### config.mk
export PLATFORM = ihp-sg13g2
export DESIGN_NAME = sram_access_ctrl
export DESIGN_NICKNAME = d
export VERILOG_FILES = /design/src/rtl/sram_pkg.sv /design/src/rtl/sram_wl_decoder.sv /design/src/rtl/sram_access_ctrl.sv
export SDC_FILE = /design/constraint.sdc
export NUM_CORES = 1
export LEC_CHECK = 0
export BUFFER_PORTS_ARGS = -buffer_cell sg13g2_buf_2
export CAP_MARGIN = 20
export CORE_MARGIN = 24
export CORE_UTILIZATION = 50
export CTS_BUF_LIST = sg13g2_buf_4
export DETAILED_ROUTE_END_ITERATION = 6
export GPL_ROUTABILITY_DRIVEN = 0
export HOLD_SLACK_MARGIN = 0.02
export PLACE_DENSITY = 0.95
export REMOVE_ABC_BUFFERS = 1
export SLEW_MARGIN = 10
export SYNTH_ARGS = -nofsm -noshare
export SYNTH_HDL_FRONTEND = slang
export SYNTH_SLANG_ARGS = --single-unit
### constraint.sdc
create_clock -name clk -period 3.3 [get_ports clk]
set_clock_uncertainty 0.2 [all_clocks]
set_input_delay 0 -clock clk [delete_from_list [all_inputs] [get_ports clk]]
set_output_delay 0 -clock clk [all_outputs]
set_load 0.02 [all_outputs]
### src/rtl/sram_pkg.sv
// Shared defaults and FSM encoding for the SRAM access controller.
package sram_pkg;
  localparam int DEF_DATA_W = 32;
  localparam int DEF_DEPTH  = 16;
  localparam int DEF_ADDR_W = $clog2(DEF_DEPTH);

  typedef enum logic [2:0] {
    IDLE,
    SETUP,
    STROBE,
    HOLD,
    RESP
  } state_e;
endpackage

### src/rtl/sram_wl_decoder.sv
// Address-to-word-line decoder; all lines low when disabled.
module sram_wl_decoder #(
  parameter int DEPTH  = 16,
  parameter int ADDR_W = $clog2(DEPTH)
) (
  input  logic [ADDR_W-1:0] addr_i,
  input  logic              en_i,
  output logic [DEPTH-1:0]  wl_o
);
  always_comb begin
    wl_o = '0;
    if (en_i) wl_o[addr_i] = 1'b1;
  end
endmodule

### src/rtl/sram_access_ctrl.sv
// Single-port SRAM sequencer: setup / strobe / hold phases per access, read data held until consumed.
module sram_access_ctrl
  import sram_pkg::*;
#(
  parameter int DATA_W = DEF_DATA_W,
  parameter int DEPTH  = DEF_DEPTH,
  parameter int ADDR_W = $clog2(DEPTH)
) (
  input  logic                    clk,
  input  logic                    rst,
  input  logic                    req_valid,
  output logic                    req_ready,
  input  logic                    req_we,
  input  logic [ADDR_W-1:0]       req_addr,
  input  logic [DATA_W-1:0]       req_wdata,
  output logic                    rsp_valid,
  input  logic                    rsp_ready,
  output logic [DATA_W-1:0]       rsp_rdata,
  output logic [DEPTH-1:0]        wl,
  output logic [DATA_W-1:0]       bl_data,
  output logic                    bl_oe,
  input  logic [DEPTH*DATA_W-1:0] arr_dout
);
  state_e                         state_q, state_d;
  logic                           we_q;
  logic [ADDR_W-1:0]              addr_q;
  logic [DATA_W-1:0]              wdata_q;
  logic [DEPTH-1:0]               wl_q, wl_d;
  logic                           bl_oe_q, bl_oe_d;
  logic [DATA_W-1:0]              bl_data_q, bl_data_d;
  logic [DATA_W-1:0]              rdata_q, rdata_d;
  logic [DEPTH-1:0][DATA_W-1:0]   words;
  logic                           accept;

  assign words     = arr_dout;
  assign req_ready = (state_q == IDLE) && !rst;
  assign accept    = (state_q == IDLE) && req_valid;
  assign rsp_valid = (state_q == RESP);
  assign rsp_rdata = rdata_q;
  assign wl        = wl_q;
  assign bl_oe     = bl_oe_q;
  assign bl_data   = bl_data_q;

  // Decoding from SETUP makes the registered word line high in STROBE only.
  sram_wl_decoder #(.DEPTH(DEPTH), .ADDR_W(ADDR_W)) u_dec (
    .addr_i (addr_q),
    .en_i   (state_q == SETUP),
    .wl_o   (wl_d)
  );

  always_comb begin
    state_d   = state_q;
    bl_oe_d   = bl_oe_q;
    bl_data_d = bl_data_q;
    rdata_d   = rdata_q;
    case (state_q)
      IDLE: if (req_valid) begin
        state_d   = SETUP;
        bl_oe_d   = req_we;
        bl_data_d = req_we ? req_wdata : '0;
      end
      SETUP:  state_d = STROBE;
      STROBE: state_d = HOLD;
      HOLD: begin
        bl_oe_d   = 1'b0;
        bl_data_d = '0;
        if (we_q) begin
          state_d = IDLE;
        end else begin
          state_d = RESP;
          rdata_d = words[addr_q];
        end
      end
      RESP:    if (rsp_ready) state_d = IDLE;
      default: state_d = IDLE;
    endcase
  end

  always_ff @(posedge clk) begin
    if (rst) begin
      state_q   <= IDLE;
      we_q      <= 1'b0;
      addr_q    <= '0;
      wdata_q   <= '0;
      wl_q      <= '0;
      bl_oe_q   <= 1'b0;
      bl_data_q <= '0;
      rdata_q   <= '0;
    end else begin
      state_q   <= state_d;
      wl_q      <= wl_d;
      bl_oe_q   <= bl_oe_d;
      bl_data_q <= bl_data_d;
      rdata_q   <= rdata_d;
      if (accept) begin
        we_q    <= req_we;
        addr_q  <= req_addr;
        wdata_q <= req_wdata;
      end
    end
  end

  logic unused_wdata;
  assign unused_wdata = ^wdata_q;
endmodule

# == Word level (Yosys, flattened, before mapping) ==
# Cells that the tools add are included.
# totals
reg_bits,89
inputBits,553
out_inout_bits,83
# classes
n_lt_le_gt_ge,2
eq_ne,6
muxes,13
n_bitwise,2
reduce_logical,10
# ops
op,n
32-bit binary-select mux with 4-bit select,1
32-bit two-way mux,3
32-bit case mux with 2 select lines,1
3-bit case mux with 5 select lines,1
3-bit two-way mux,3
3-bit by 2-bit equality test with 1-bit output (second input constant),2
2-bit AND reduction,3
4-bit by 5-bit < comparator with 1-bit output (second input constant),1
1-bit demux with 4-bit select,1
4-bit by 1-bit greater-or-equal comparator with 1-bit output (second input constant),1
3-bit by 1-bit equality test with 1-bit output (second input constant),1
3-bit equality test (second input constant),1
1-bit logical AND,3
3-bit logical NOT,1
1-bit two-way mux,2
2-bit by 1-bit inequality test with 1-bit output (second input constant),1
2-bit inequality test (second input constant),1
1-bit inverter,2
1-bit case mux with 2 select lines,1
2-bit nonzero test,1
2-bit OR reduction,1
1-bit logical NOT,1

# == Depth between registers and ports, before layout ==
# Gate-level depths: netlist (run 1).
# logic_depth
depth_word,4
mapped_depth,9
depth_no_buf,5

# == Modules after synthesis ==
# A second synthesis (run 1) with hierarchy kept.
# unflattened
hier_cells,653
area_unflattened_um2,14264.8
# by_module_without_submodules
mod,n_inst,cells_each,area_per_inst_um2,seq_area_each_um2
sram_access_ctrl,1,630,14050.7,4360.0
sram_wl_decoder,1,23,214.1,0.0

# == Worst setup path before layout (run 1) ==
# OpenSTA, ideal clock, no wires.
# synth_timing
path_kind,register to register
from,register addr_q[1]
to,register rdata_q[28] (netlist: rsp_rdata[28])
setup_time_ns,0.133
arrival_time_ns,0.950
required_time_ns,2.967
setup_slack_ns,2.016
stages_incl_launch_ff,7
path_buffers,3
path_cell_list,dfrbpq_1 buf_16 buf_16 buf_4 mux4_1 a221oi_1 a221oi_1
# synth_between
elab_chain_len,2
# synth_lines
item,line,rtl
from (decl),sram_access_ctrl.sv:26,logic [ADDR_W-1:0] addr_q;
from (signal assigned),sram_access_ctrl.sv:97,addr_q <= req_addr;
32-bit binary-select mux with 4-bit select,sram_access_ctrl.sv:71,rdata_d = words[addr_q];
32-bit two-way mux (implied by the code),sram_access_ctrl.sv:71,
to (signal assigned),sram_access_ctrl.sv:94,rdata_q <= rdata_d;
to (decl),sram_access_ctrl.sv:31,"logic [DATA_W-1:0] rdata_q, rdata_d;"
# No other way between the ends. The select of a mux whose other input is x is not followed.
# A chain may end at the register's enable or synchronous reset.

# == Worst setup path after layout (run 1) ==
# layout_timing
from,register addr_q[1]
to,register rdata_q[19] (netlist: rsp_rdata[19])
# The elaborated chain is that of the path after synthesis.

==> results of run 1 <==
## state kept, by name, indices dropped and copies added (netlist names)
register,count
rsp_rdata,32
state_q,3
bl_data,32
wl,16
bl_oe,1
addr_q,4
we_q,1
## synth_stat cells
master | count | area [µm²]
o21ai_1 | 44 | 399
inv_1 | 12 | 65.3
nor3_1 | 4 | 36.3
buf_2 | 27 | 245
buf_16 | 12 | 544
mux2_1 | 112 | 2030
nor2_2 | 2 | 21.8
nor4_1 | 22 | 240
dfrbpq_1 | 89 | 4360
nand2b_2 | 2 | 29.0
and3_1 | 1 | 12.7
nor2b_1 | 49 | 445
nor3_2 | 25 | 408
nor2b_2 | 1 | 12.7
and2_1 | 2 | 18.1
nand2b_1 | 4 | 36.3
mux4_1 | 52 | 1980
nand2_2 | 3 | 32.7
tiehi | 1 | 7.26
a21o_1 | 11 | 140
nand2_1 | 25 | 181
or3_1 | 1 | 12.7
a221oi_1 | 20 | 290
nand3b_1 | 25 | 318
xnor2_1 | 1 | 14.5
buf_1 | 14 | 102
buf_8 | 27 | 637
nor2_1 | 138 | 1000
a22oi_1 | 42 | 456
a21oi_1 | 47 | 426
nor4_2 | 25 | 544
buf_4 | 15 | 218
## metal layers
metal	share of wire [%]	GRT usage, %	vias to the layer above
Metal4	15	6.20	47
Metal3	39	27.8	1424
Metal5	0.74	0.418	-
Metal2	46	52.4	5943
Metal1	-	-	5131
## through the flow
| step | total power, mW | cell area [µm²] | util [%] | instances | hold WS (ns) |
|---|---|---|---|---|---|
| 4_1_cts | 3.04 | 24400 | 82.0 | 1827 | 0.0665 |
| 5_1_grt | 3.24 | 24400 | 82.0 | 1827 | 0.0723 |
| 3_5_place_dp | 2.45 | 20800 | 69.9 | 1601 | -0.00194 |
| 2_1_floorplan | 2.22 | 14200 | - | 848 | -0.147 |
| 3_3_place_gp | 2.41 | 20800 | 69.9 | 1601 | -0.00541 |
| 6_report | 3.15 | 24400 | 82.0 | 1827 | 0.0970 |
## area by class of cell
class / instances / area (µm²)
Fill cell: 926 / 5350
Clock inverter: 7 / 38.1
Multi-Input combinational cell: 658 / 9090
Inverter: 12 / 65.3
Sequential cell: 89 / 4360
Timing Repair Buffer: 955 / 9920
Tie cell: 89 / 646
Clock buffer: 17 / 247
## cells by family after synthesis
| kind of cell | Yosys count | share of synthesized area (%) |
|---|---|---|
| buf+inv | 107 | 11.9 |
| compound gates | 164 | 11.2 |
| simple gates | 329 | 21.9 |
| flops | 89 | 28.6 |
| mux | 164 | 26.3 |
| xor+xnor | 1 | 0.0951 |
| other cells | 1 | 0.0475 |
## path summary, 6_finish.rpt
path / start / to / depth (start not counted)
worst max register to register: addr_q[1] / rsp_rdata[19] / 12
worst max-delay path: addr_q[1] / rsp_rdata[19] / 12
worst min register to register: bl_data[22] / bl_data[22] / 2
worst min-delay path: rsp_ready / state_q[2] / 4
## power by group through the flow
stage	Sequential (mW)	Combinational [mW]	Clock [mW]
final	1.54	1.14	0.476
after floorplan	1.63	0.584	0
after global routing	1.54	1.18	0.515
after global placement	1.55	0.862	0
after detailed placement	1.56	0.892	0
after CTS	1.53	1.05	0.456
## worst min-delay path, stage by stage
cell and delay (ns):
dlygate4sd3_1 0.36, buf_2 0.08, nand2b_1 0.07, a21oi_1 0.05
## timing repair
item / CTS / global route
endpoints found under the hold margin: 88 / 0
hold buffers: 202 / 0
setup buffers: 0 / 0
resized for setup: 0 / 0
==> results_dict.tcl, run 1 <==
set metrics [dict create \
    status "finished, violations left" \
    violations "max-fanout violations" \
    rows 45 \
    reg2reg_setup_slack_ns 0.15 \
    grt.overflow.total 0 \
    wl_metal3_mm 31.2 \
    port_buffers 635 \
    relSlewSlack_pct 83.1 \
    crit_top_cell "buf_1" \
    critPathTopFamily "buffers and inverters" \
    ys_ff_latch 89 \
    first_iter_violations 1567 \
    netlist_instances 855 \
    rsz0062_at_grt "false" \
    arrival_ns 3.12 \
    path_buf_inv 8 \
    clk-insertion-delay-late_ns 0.30 \
    finalSetupViolCount 0 \
    hp-class "input pin to flip-flop" \
    start_util_pct 51.4 \
    finalCriticalPeriod_ns 3.15 \
    crit_fanout 8 \
    nWellTaps 0 \
    die_area_um2 49600 \
    hold_violations 0 \
    wl_per_cell_um 44.3 \
    tritoncts "done" \
    peakVddDrop_uv 1890 \
    ys_seq_area_share_pct 28.6 \
    track_usage_pct 20.8 \
    sw_frac_of_total_pct 25.9 \
    end_kind "flip-flop" \
    ant_nets 0 \
    synth_area_um2 15300 \
    chipWidth_um 223 \
    grt_start_max_net_pins 17 \
    layout_commonest_cell "buf_2" \
    start_kind "flip-flop" \
    numClockSinks 89 \
    fmax_mhz 317 \
    layout_common_cells "637 x buf_2, 202 x dlygate4sd3_1, 138 x nor2_1" \
    num_vias 12500 \
    syn2layout_area_growth_pct 59.6 \
    path_clk_slew_ns 0.05 \
    critPathKind "flip-flop to flip-flop" \
    p_leak_nw 609 \
    p_per_area_nw_per_um2 129 \
    post-place-ws_ns 1.24 \
    nets 2375 \
    clkPwrFrac_pct 15.1 \
    viasPerCell 6.87 \
    clockBufferDepth 2 \
    drive_gt1_share_pct 39.0 \
    fin_crit_sh_pct 95.6 \
    hpwl_mm 56.7 \
    h-tree-depth 4 \
    antenna_cells 0 \
    slowest_delay_ns 0.42 \
    net-switching-power_mw 0.816 \
    fp.dieH_um 223 \
    worstMarginPinSlew_ns 0.423 \
    clockRootBuffer "buf_4" \
    drv_fanout 1 \
    cap_violations 0 \
    ys_types 32 \
    drc_errors 0 \
    power_frac_comb_pct 36.1 \
    final.setup.tns_ns 0 \
    drt_wl_total_mm 81.0 \
    metal4_length_mm 12.1 \
    sequentialPowerShare_pct 48.8 \
    core_area_um2 29700 \
    crit_chain "buf_1 -> buf_1 -> buf_1 -> buf_1 -> buf_1 -> a21oi_1 -> dlygate4sd3_1 -> o21ai_1 -> dlygate4sd3_1 -> nor4_2 -> dlygate4sd3_1 -> nor3_2" \
    grt_pass1_wl_mm 109 \
    slowest_stage "dlygate4sd3_1" \
    synth_area_per_cell_um2 17.9 \
    timing.final.ws_setup_ns 0.145 \
    metal2_length_mm 37.1 \
    report.final.slew_viol_count 0 \
    grt_pass1_vias 12100 \
    cts-buffers-inserted 17 \
    cell_internal_pwr_mw 2.33 \
    antenna_found_initial 0 \
    critical_path_required_ns 3.27 \
    ys_warn_count 1 \
    drt_pass1_iterations 5 \
    ioPinCount 636 \
]
Power figures use the tool's default switching activity.
==> run 2: changes to the inputs <==
--- a/config.mk
+++ b/config.mk
@@ -7,6 +7,7 @@
 export LEC_CHECK = 0
 export BUFFER_PORTS_ARGS = -buffer_cell sg13g2_buf_2
 export CAP_MARGIN = 20
+export CORE_ASPECT_RATIO = 0.75
 export CORE_MARGIN = 24
 export CORE_UTILIZATION = 50
 export CTS_BUF_LIST = sg13g2_buf_4
==> run 2 against run 1 <==
Net effect: the flow still finishes with violations (max-fanout violations); clock power is 1% lower; first-iteration DRC count rose by 20%; power is 1.1% lower; sequential power about the same; via count shrank 3.1%; critical path depth shrank 2; largest cell class unchanged; die area grew 0.35%; register-to-register slack got worse by 0.06 ns; critical endpoint is now rsp_rdata[21]; cell area fell by 1.1%.
==> results_dict.tcl, run 2 (synthesis results as in run 1) <==
set metrics [dict create \
    status "finished, violations left" \
    violations "max-fanout violations" \
    fp.dieH_um 199 \
    die_area_um2 49800 \
    first_iter_violations 1875 \
    relSlewSlack_pct 82.1 \
    nets 2359 \
    metal4_length_mm 9.98 \
    track_usage_pct 19.5 \
    start_util_pct 51.4 \
    viasPerCell 6.71 \
    start_kind "flip-flop" \
    num-fill-cells 1007 \
    hold_violations 0 \
    placed_area_um2 20800 \
    arrival_ns 3.20 \
    path_clk_slew_ns 0.06 \
    final_area_um2 24100 \
    clockRootBuffer "buf_4" \
    final.setup.tns_ns 0 \
    clk-insertion-delay-late_ns 0.30 \
    end_kind "flip-flop" \
    wl_metal3_mm 30.4 \
    peakVddDrop_uv 2630 \
    drt_pass1_iterations 5 \
    hp-class "input pin to flip-flop" \
    ant_nets 0 \
    h-tree-depth 4 \
    num_vias 12200 \
    metal2_length_mm 36.2 \
    drc_errors 0 \
    crit_fanout 8 \
    rows 39 \
    drive_gt1_share_pct 39.5 \
    p_leak_nw 603 \
    ioPinCount 636 \
    grt_pass1_vias 11700 \
    fin_crit_sh_pct 97.3 \
    critPathKind "flip-flop to flip-flop" \
    wl_per_cell_um 42.4 \
    report.final.slew_viol_count 0 \
    layout_common_cells "640 x buf_2, 185 x dlygate4sd3_1, 138 x nor2_1" \
    nWellTaps 0 \
    grt_pass1_wl_mm 105 \
    postCtsSetupRepairBufs 0 \
    power_mw 3.12 \
    antenna_found_initial 0 \
    port_buffers 635 \
    finalCriticalPeriod_ns 3.21 \
    chipWidth_um 250 \
    tritoncts "done" \
    core_area_um2 29700 \
    cts-buffers-inserted 17 \
    antenna_cells 0 \
    critical_path_required_ns 3.29 \
    drv_fanout 1 \
    cap_violations 0 \
    grt_start_max_net_pins 17 \
    grt.overflow.total 0 \
    drt_wl_total_mm 76.8 \
    clockBufferDepth 2 \
    layout_commonest_cell "buf_2" \
    finalSetupViolCount 0 \
    hpwl_mm 56.3 \
    fmax_mhz 311 \
    p_per_area_nw_per_um2 129 \
    numClockSinks 89 \
    worstMarginPinSlew_ns 0.450 \
    syn2layout_area_growth_pct 57.8 \
]
[run 2: cell types whose count changed in the layout (fill, tap and decap cells not counted), sizes merged]
cell and change:
dlygate4sd3 -17, buf +1
[run 2: metal layers]
metal   global-route usage [%]  vias up  share of wire, %
Metal1                       -     5090                 -
Metal2                    49.6     5745                47
Metal3                    27.3     1282                40
Metal4                    4.09       41                13
Metal5                  0.0628        -              0.30
[run 2: layout make-up]
class	instances	area, µm²	area share, %
clock buffer	17	247	1.02
clock inverter	7	38.1	0.158
inverter	12	65.3	0.271
multi-input combinational	658	9090	37.7
sequential	89	4360	18.1
tie	89	646	2.68
timing repair buffer	939	9650	40.1
[run 2: final timing paths]
| path | depth (start not counted) | slack, ns | end | startpoint |
|---|---|---|---|---|
| hold / removal | 4 | 0.08 | bl_data[0] | req_wdata[0] |
| setup reg to reg | 10 | 0.09 | rsp_rdata[21] | addr_q[1] |
| setup / recovery | 10 | 0.09 | rsp_rdata[21] | addr_q[1] |
| hold reg to reg | 2 | 0.13 | bl_data[0] | bl_data[0] |
[run 2: power breakdown]
group | total, mW | internal, mW | switching (mW)
sequential | 1.54 | 1.51 | 0.0257
clock | 0.469 | 0.195 | 0.274
combinational | 1.11 | 0.614 | 0.495
total | 3.12 | 2.32 | 0.795
[run 2: timing repair]
item | 4_1_cts | 5_1_grt
resized for setup | 0 | 2
setup endpoints to repair | 0 | 2
hold endpoints to repair | 88 | 0
hold buffers | 185 | 0
[run 2: worst max-delay path, stage by stage (launching register included)]
cell	delay, ns
dfrbpq_1	0.26
buf_1	0.23
buf_2	0.20
buf_1	0.29
buf_2	0.26
mux2_1	0.19
dlygate4sd3_1	0.39
a221oi_1	0.14
dlygate4sd3_1	0.42
a221oi_1	0.08
dlygate4sd3_1	0.43
[run 2: through the flow]
step | hold WS [ns] | util, % | worst slack [ns] | instances
finish | 0.0785 | 81.1 | 0.0894 | 1811
global route | 0.0378 | 81.1 | -0.000554 | 1811
CTS | 0.0504 | 81.1 | 0.173 | 1811
detailed placement | -0.000769 | 70.0 | 1.16 | 1602
global placement | -0.00531 | 70.0 | 1.25 | 1602
floorplan | -0.147 | - | -1.36 | 848
==> run 3: changes to the inputs <==
--- a/config.mk
+++ b/config.mk
@@ -5,11 +5,12 @@
 export SDC_FILE = /design/constraint.sdc
 export NUM_CORES = 1
 export LEC_CHECK = 0
+export ABC_AREA = 1
 export BUFFER_PORTS_ARGS = -buffer_cell sg13g2_buf_2
 export CAP_MARGIN = 20
 export CORE_ASPECT_RATIO = 0.75
 export CORE_MARGIN = 24
-export CORE_UTILIZATION = 50
+export CORE_UTILIZATION = 51
 export CTS_BUF_LIST = sg13g2_buf_4
 export DETAILED_ROUTE_END_ITERATION = 6
 export GPL_ROUTABILITY_DRIVEN = 0
==> run 3 against run 2 <==
Net effect: the run still ends with max-fanout violations unresolved; sequential power hardly changed; cell area is 12% higher; hold slack better by 0.011 ns; non-clock buffer count is 132 higher; sequential share of layout area is 1.9 points lower; critical path depth is 6 higher; first-iteration DRC count is 43% higher; critical path type unchanged; worst setup slack worse by 0.021 ns; power is 26% higher; die area is 2.0% higher.
==> results_dict.tcl, run 3 <==
set metrics [dict create \
    syn2layout_area_growth_pct 68.6 \
    ioPinCount 636 \
    status "finished, violations left" \
    grt_pass1_vias 15600 \
    ys.flop_type "dfrbpq_1" \
    tritoncts "done" \
    power_frac_comb_pct 48.3 \
    end_kind "flip-flop" \
    clkPwrFrac_pct 12.2 \
    p_leak_nw 525 \
    cts-buffers-inserted 17 \
    antenna_found_initial 0 \
    ys_seq_area_share_pct 27.3 \
    core_area_um2 30100 \
    critPathKind "flip-flop to flip-flop" \
    crit_chain "buf_2 -> buf_2 -> nand2_1 -> inv_1 -> buf_4 -> buf_2 -> buf_1 -> a22oi_1 -> dlygate4sd3_1 -> nand2_1 -> dlygate4sd3_1 -> nand2_1 -> nand2_1 -> dlygate4sd3_1 -> nor2b_1 -> nor2b_2" \
    first_iter_violations 2681 \
    placed_area_um2 22000 \
    port_buffers 635 \
    sequentialPowerShare_pct 39.5 \
    rows 39 \
    die_area_um2 50800 \
    violations "max-fanout violations" \
    hp-class "input pin to flip-flop" \
    relSlewSlack_pct 80.6 \
    wl_per_cell_um 36.7 \
    clockRootBuffer "buf_4" \
    h-tree-depth 4 \
    critical_path_required_ns 3.28 \
    numClockSinks 89 \
    drv_fanout 1 \
    net-switching-power_mw 1.27 \
    chipWidth_um 252 \
    layout_common_cells "647 x buf_2, 445 x nand2_1, 279 x dlygate4sd3_1" \
    drive_gt1_share_pct 28.7 \
    netlist_instances 1458 \
    ys_ff_latch 89 \
    hpwl_mm 59.1 \
    power_mw 3.93 \
    nets 3076 \
    ant_nets 0 \
    slowest_delay_ns 0.45 \
    synth_top_area_share_pct 27.3 \
    crit_fanout 8 \
    start_util_pct 53.1 \
    hold_violations 0 \
    timing.final.ws_setup_ns 0.0681 \
    synth_area_um2 16000 \
    nWellTaps 0 \
    viasPerCell 6.68 \
    fp.dieH_um 201 \
    arrival_ns 3.21 \
    start_kind "flip-flop" \
    p_per_area_nw_per_um2 146 \
    drt_pass1_iterations 5 \
    grt_pass1_wl_mm 130 \
    path_clk_slew_ns 0.05 \
    num_vias 16900 \
    cell_internal_pwr_mw 2.66 \
    synth_top_cells_by_count "445 x nand2_1, 275 x nor2_1, 161 x nand3_1" \
    num-fill-cells 729 \
    grt.overflow.total 0 \
    report.final.slew_viol_count 0 \
    path_buf_inv 9 \
    clockBufferDepth 2 \
    synth_area_per_cell_um2 11.0 \
    ys_warn_count 1 \
    fin_crit_sh_pct 97.9 \
    antenna_cells 0 \
    peakVddDrop_uv 5630 \
    crit_top_cell "nand2_1" \
    finalCriticalPeriod_ns 3.23 \
    clk-insertion-delay-late_ns 0.30 \
    track_usage_pct 23.0 \
    slowest_stage "dlygate4sd3_1" \
    finalSetupViolCount 0 \
    grt_start_max_net_pins 17 \
    sw_frac_of_total_pct 32.2 \
    final_area_um2 26900 \
    drt_wl_total_mm 92.7 \
    yosysTopAreaCell "dfrbpq_1" \
    drc_errors 0 \
    post-place-ws_ns 1.04 \
    ys_types 26 \
    layout_commonest_cell "buf_2" \
    fmax_mhz 309 \
    critPathTopFamily "buffers and inverters" \
    synth_most_common_cell "nand2_1" \
    cap_violations 0 \
    synthTopCellsByArea "dfrbpq_1 27%, nand2_1 20%, nor2_1 12%, nand3_1 9.1%, a22oi_1 6.5%" \
    worstMarginPinSlew_ns 0.486 \
]
-- run 3: tightest hold or removal path, cell delays in order --
cell           delay, ns
dlygate4sd3_1       0.36
buf_2               0.08
a22oi_1             0.08
nor2_1              0.04
-- run 3: kinds of logic (layout without fill, tap and decap cells) --
kind of cell,count (synthesis),after routing,synth area share [%]
AOI/OAI and AO/OA,173,173,10.9
buffers and inverters,190,1172,11.8
DFF,89,89,27.3
other,1,89,0.0454
and+or+nand+nor,1005,1005,49.9
-- run 3: area by class of cell --
class	count	area [µm²]	share of cell area, %
timing repair buffer	1071	11500	42.7
inverter	77	432	1.60
clock inverter	7	38.1	0.141
tie	89	646	2.40
multi-input combinational	1178	9730	36.1
clock buffer	17	247	0.916
sequential	89	4360	16.2
-- run 3: final timing paths --
check / startpoint / endpoint / slack (ns) / cells after the start
setup / recovery: addr_q[0] / rsp_rdata[20] / 0.07 / 16
hold / removal: req_wdata[1] / bl_data[1] / 0.09 / 4
setup reg to reg: addr_q[0] / rsp_rdata[20] / 0.07 / 16
hold reg to reg: bl_data[25] / bl_data[25] / 0.13 / 2
-- run 3: stage by stage --
stage / setup TNS (ns) / util, % / cells / hold WS [ns]
floorplan: -17.03 / - / 1433 / -0.147
global placement: 0 / 73.3 / 2222 / 0.00341
detailed placement: 0 / 73.3 / 2222 / 0.00803
CTS: 0 / 89.4 / 2525 / 0.0670
finish: 0 / 89.6 / 2528 / 0.0893
global route: -0.00404 / 89.6 / 2528 / 0.0710
-- run 3: power groups by stage --
stage | Clock [mW] | Combinational [mW] | Sequential (mW)
floorplan | 0 | 0.607 | 1.62
global placement | 0 | 1.16 | 1.56
detailed placement | 0 | 1.19 | 1.57
CTS | 0.461 | 1.68 | 1.55
global route | 0.513 | 1.99 | 1.55
finish | 0.479 | 1.90 | 1.55
-- run 3: metal layers --
metal / vias to the layer above / global-route usage (%) / wire (µm)
Metal4: 117 / 7.57 / 17600
Metal5: - / 0.147 / 852
Metal3: 2360 / 31.8 / 36000
Metal2: 7630 / 56.5 / 38200
Metal1: 6780 / - / -
-- run 3: timing repair --
action                                  in CTS  in global routing
hold buffers                               279                  0
setup buffers                                0                  3
resized for setup                            0                 17
endpoints found under the setup margin       0                 26
hold endpoints to repair                    73                  0
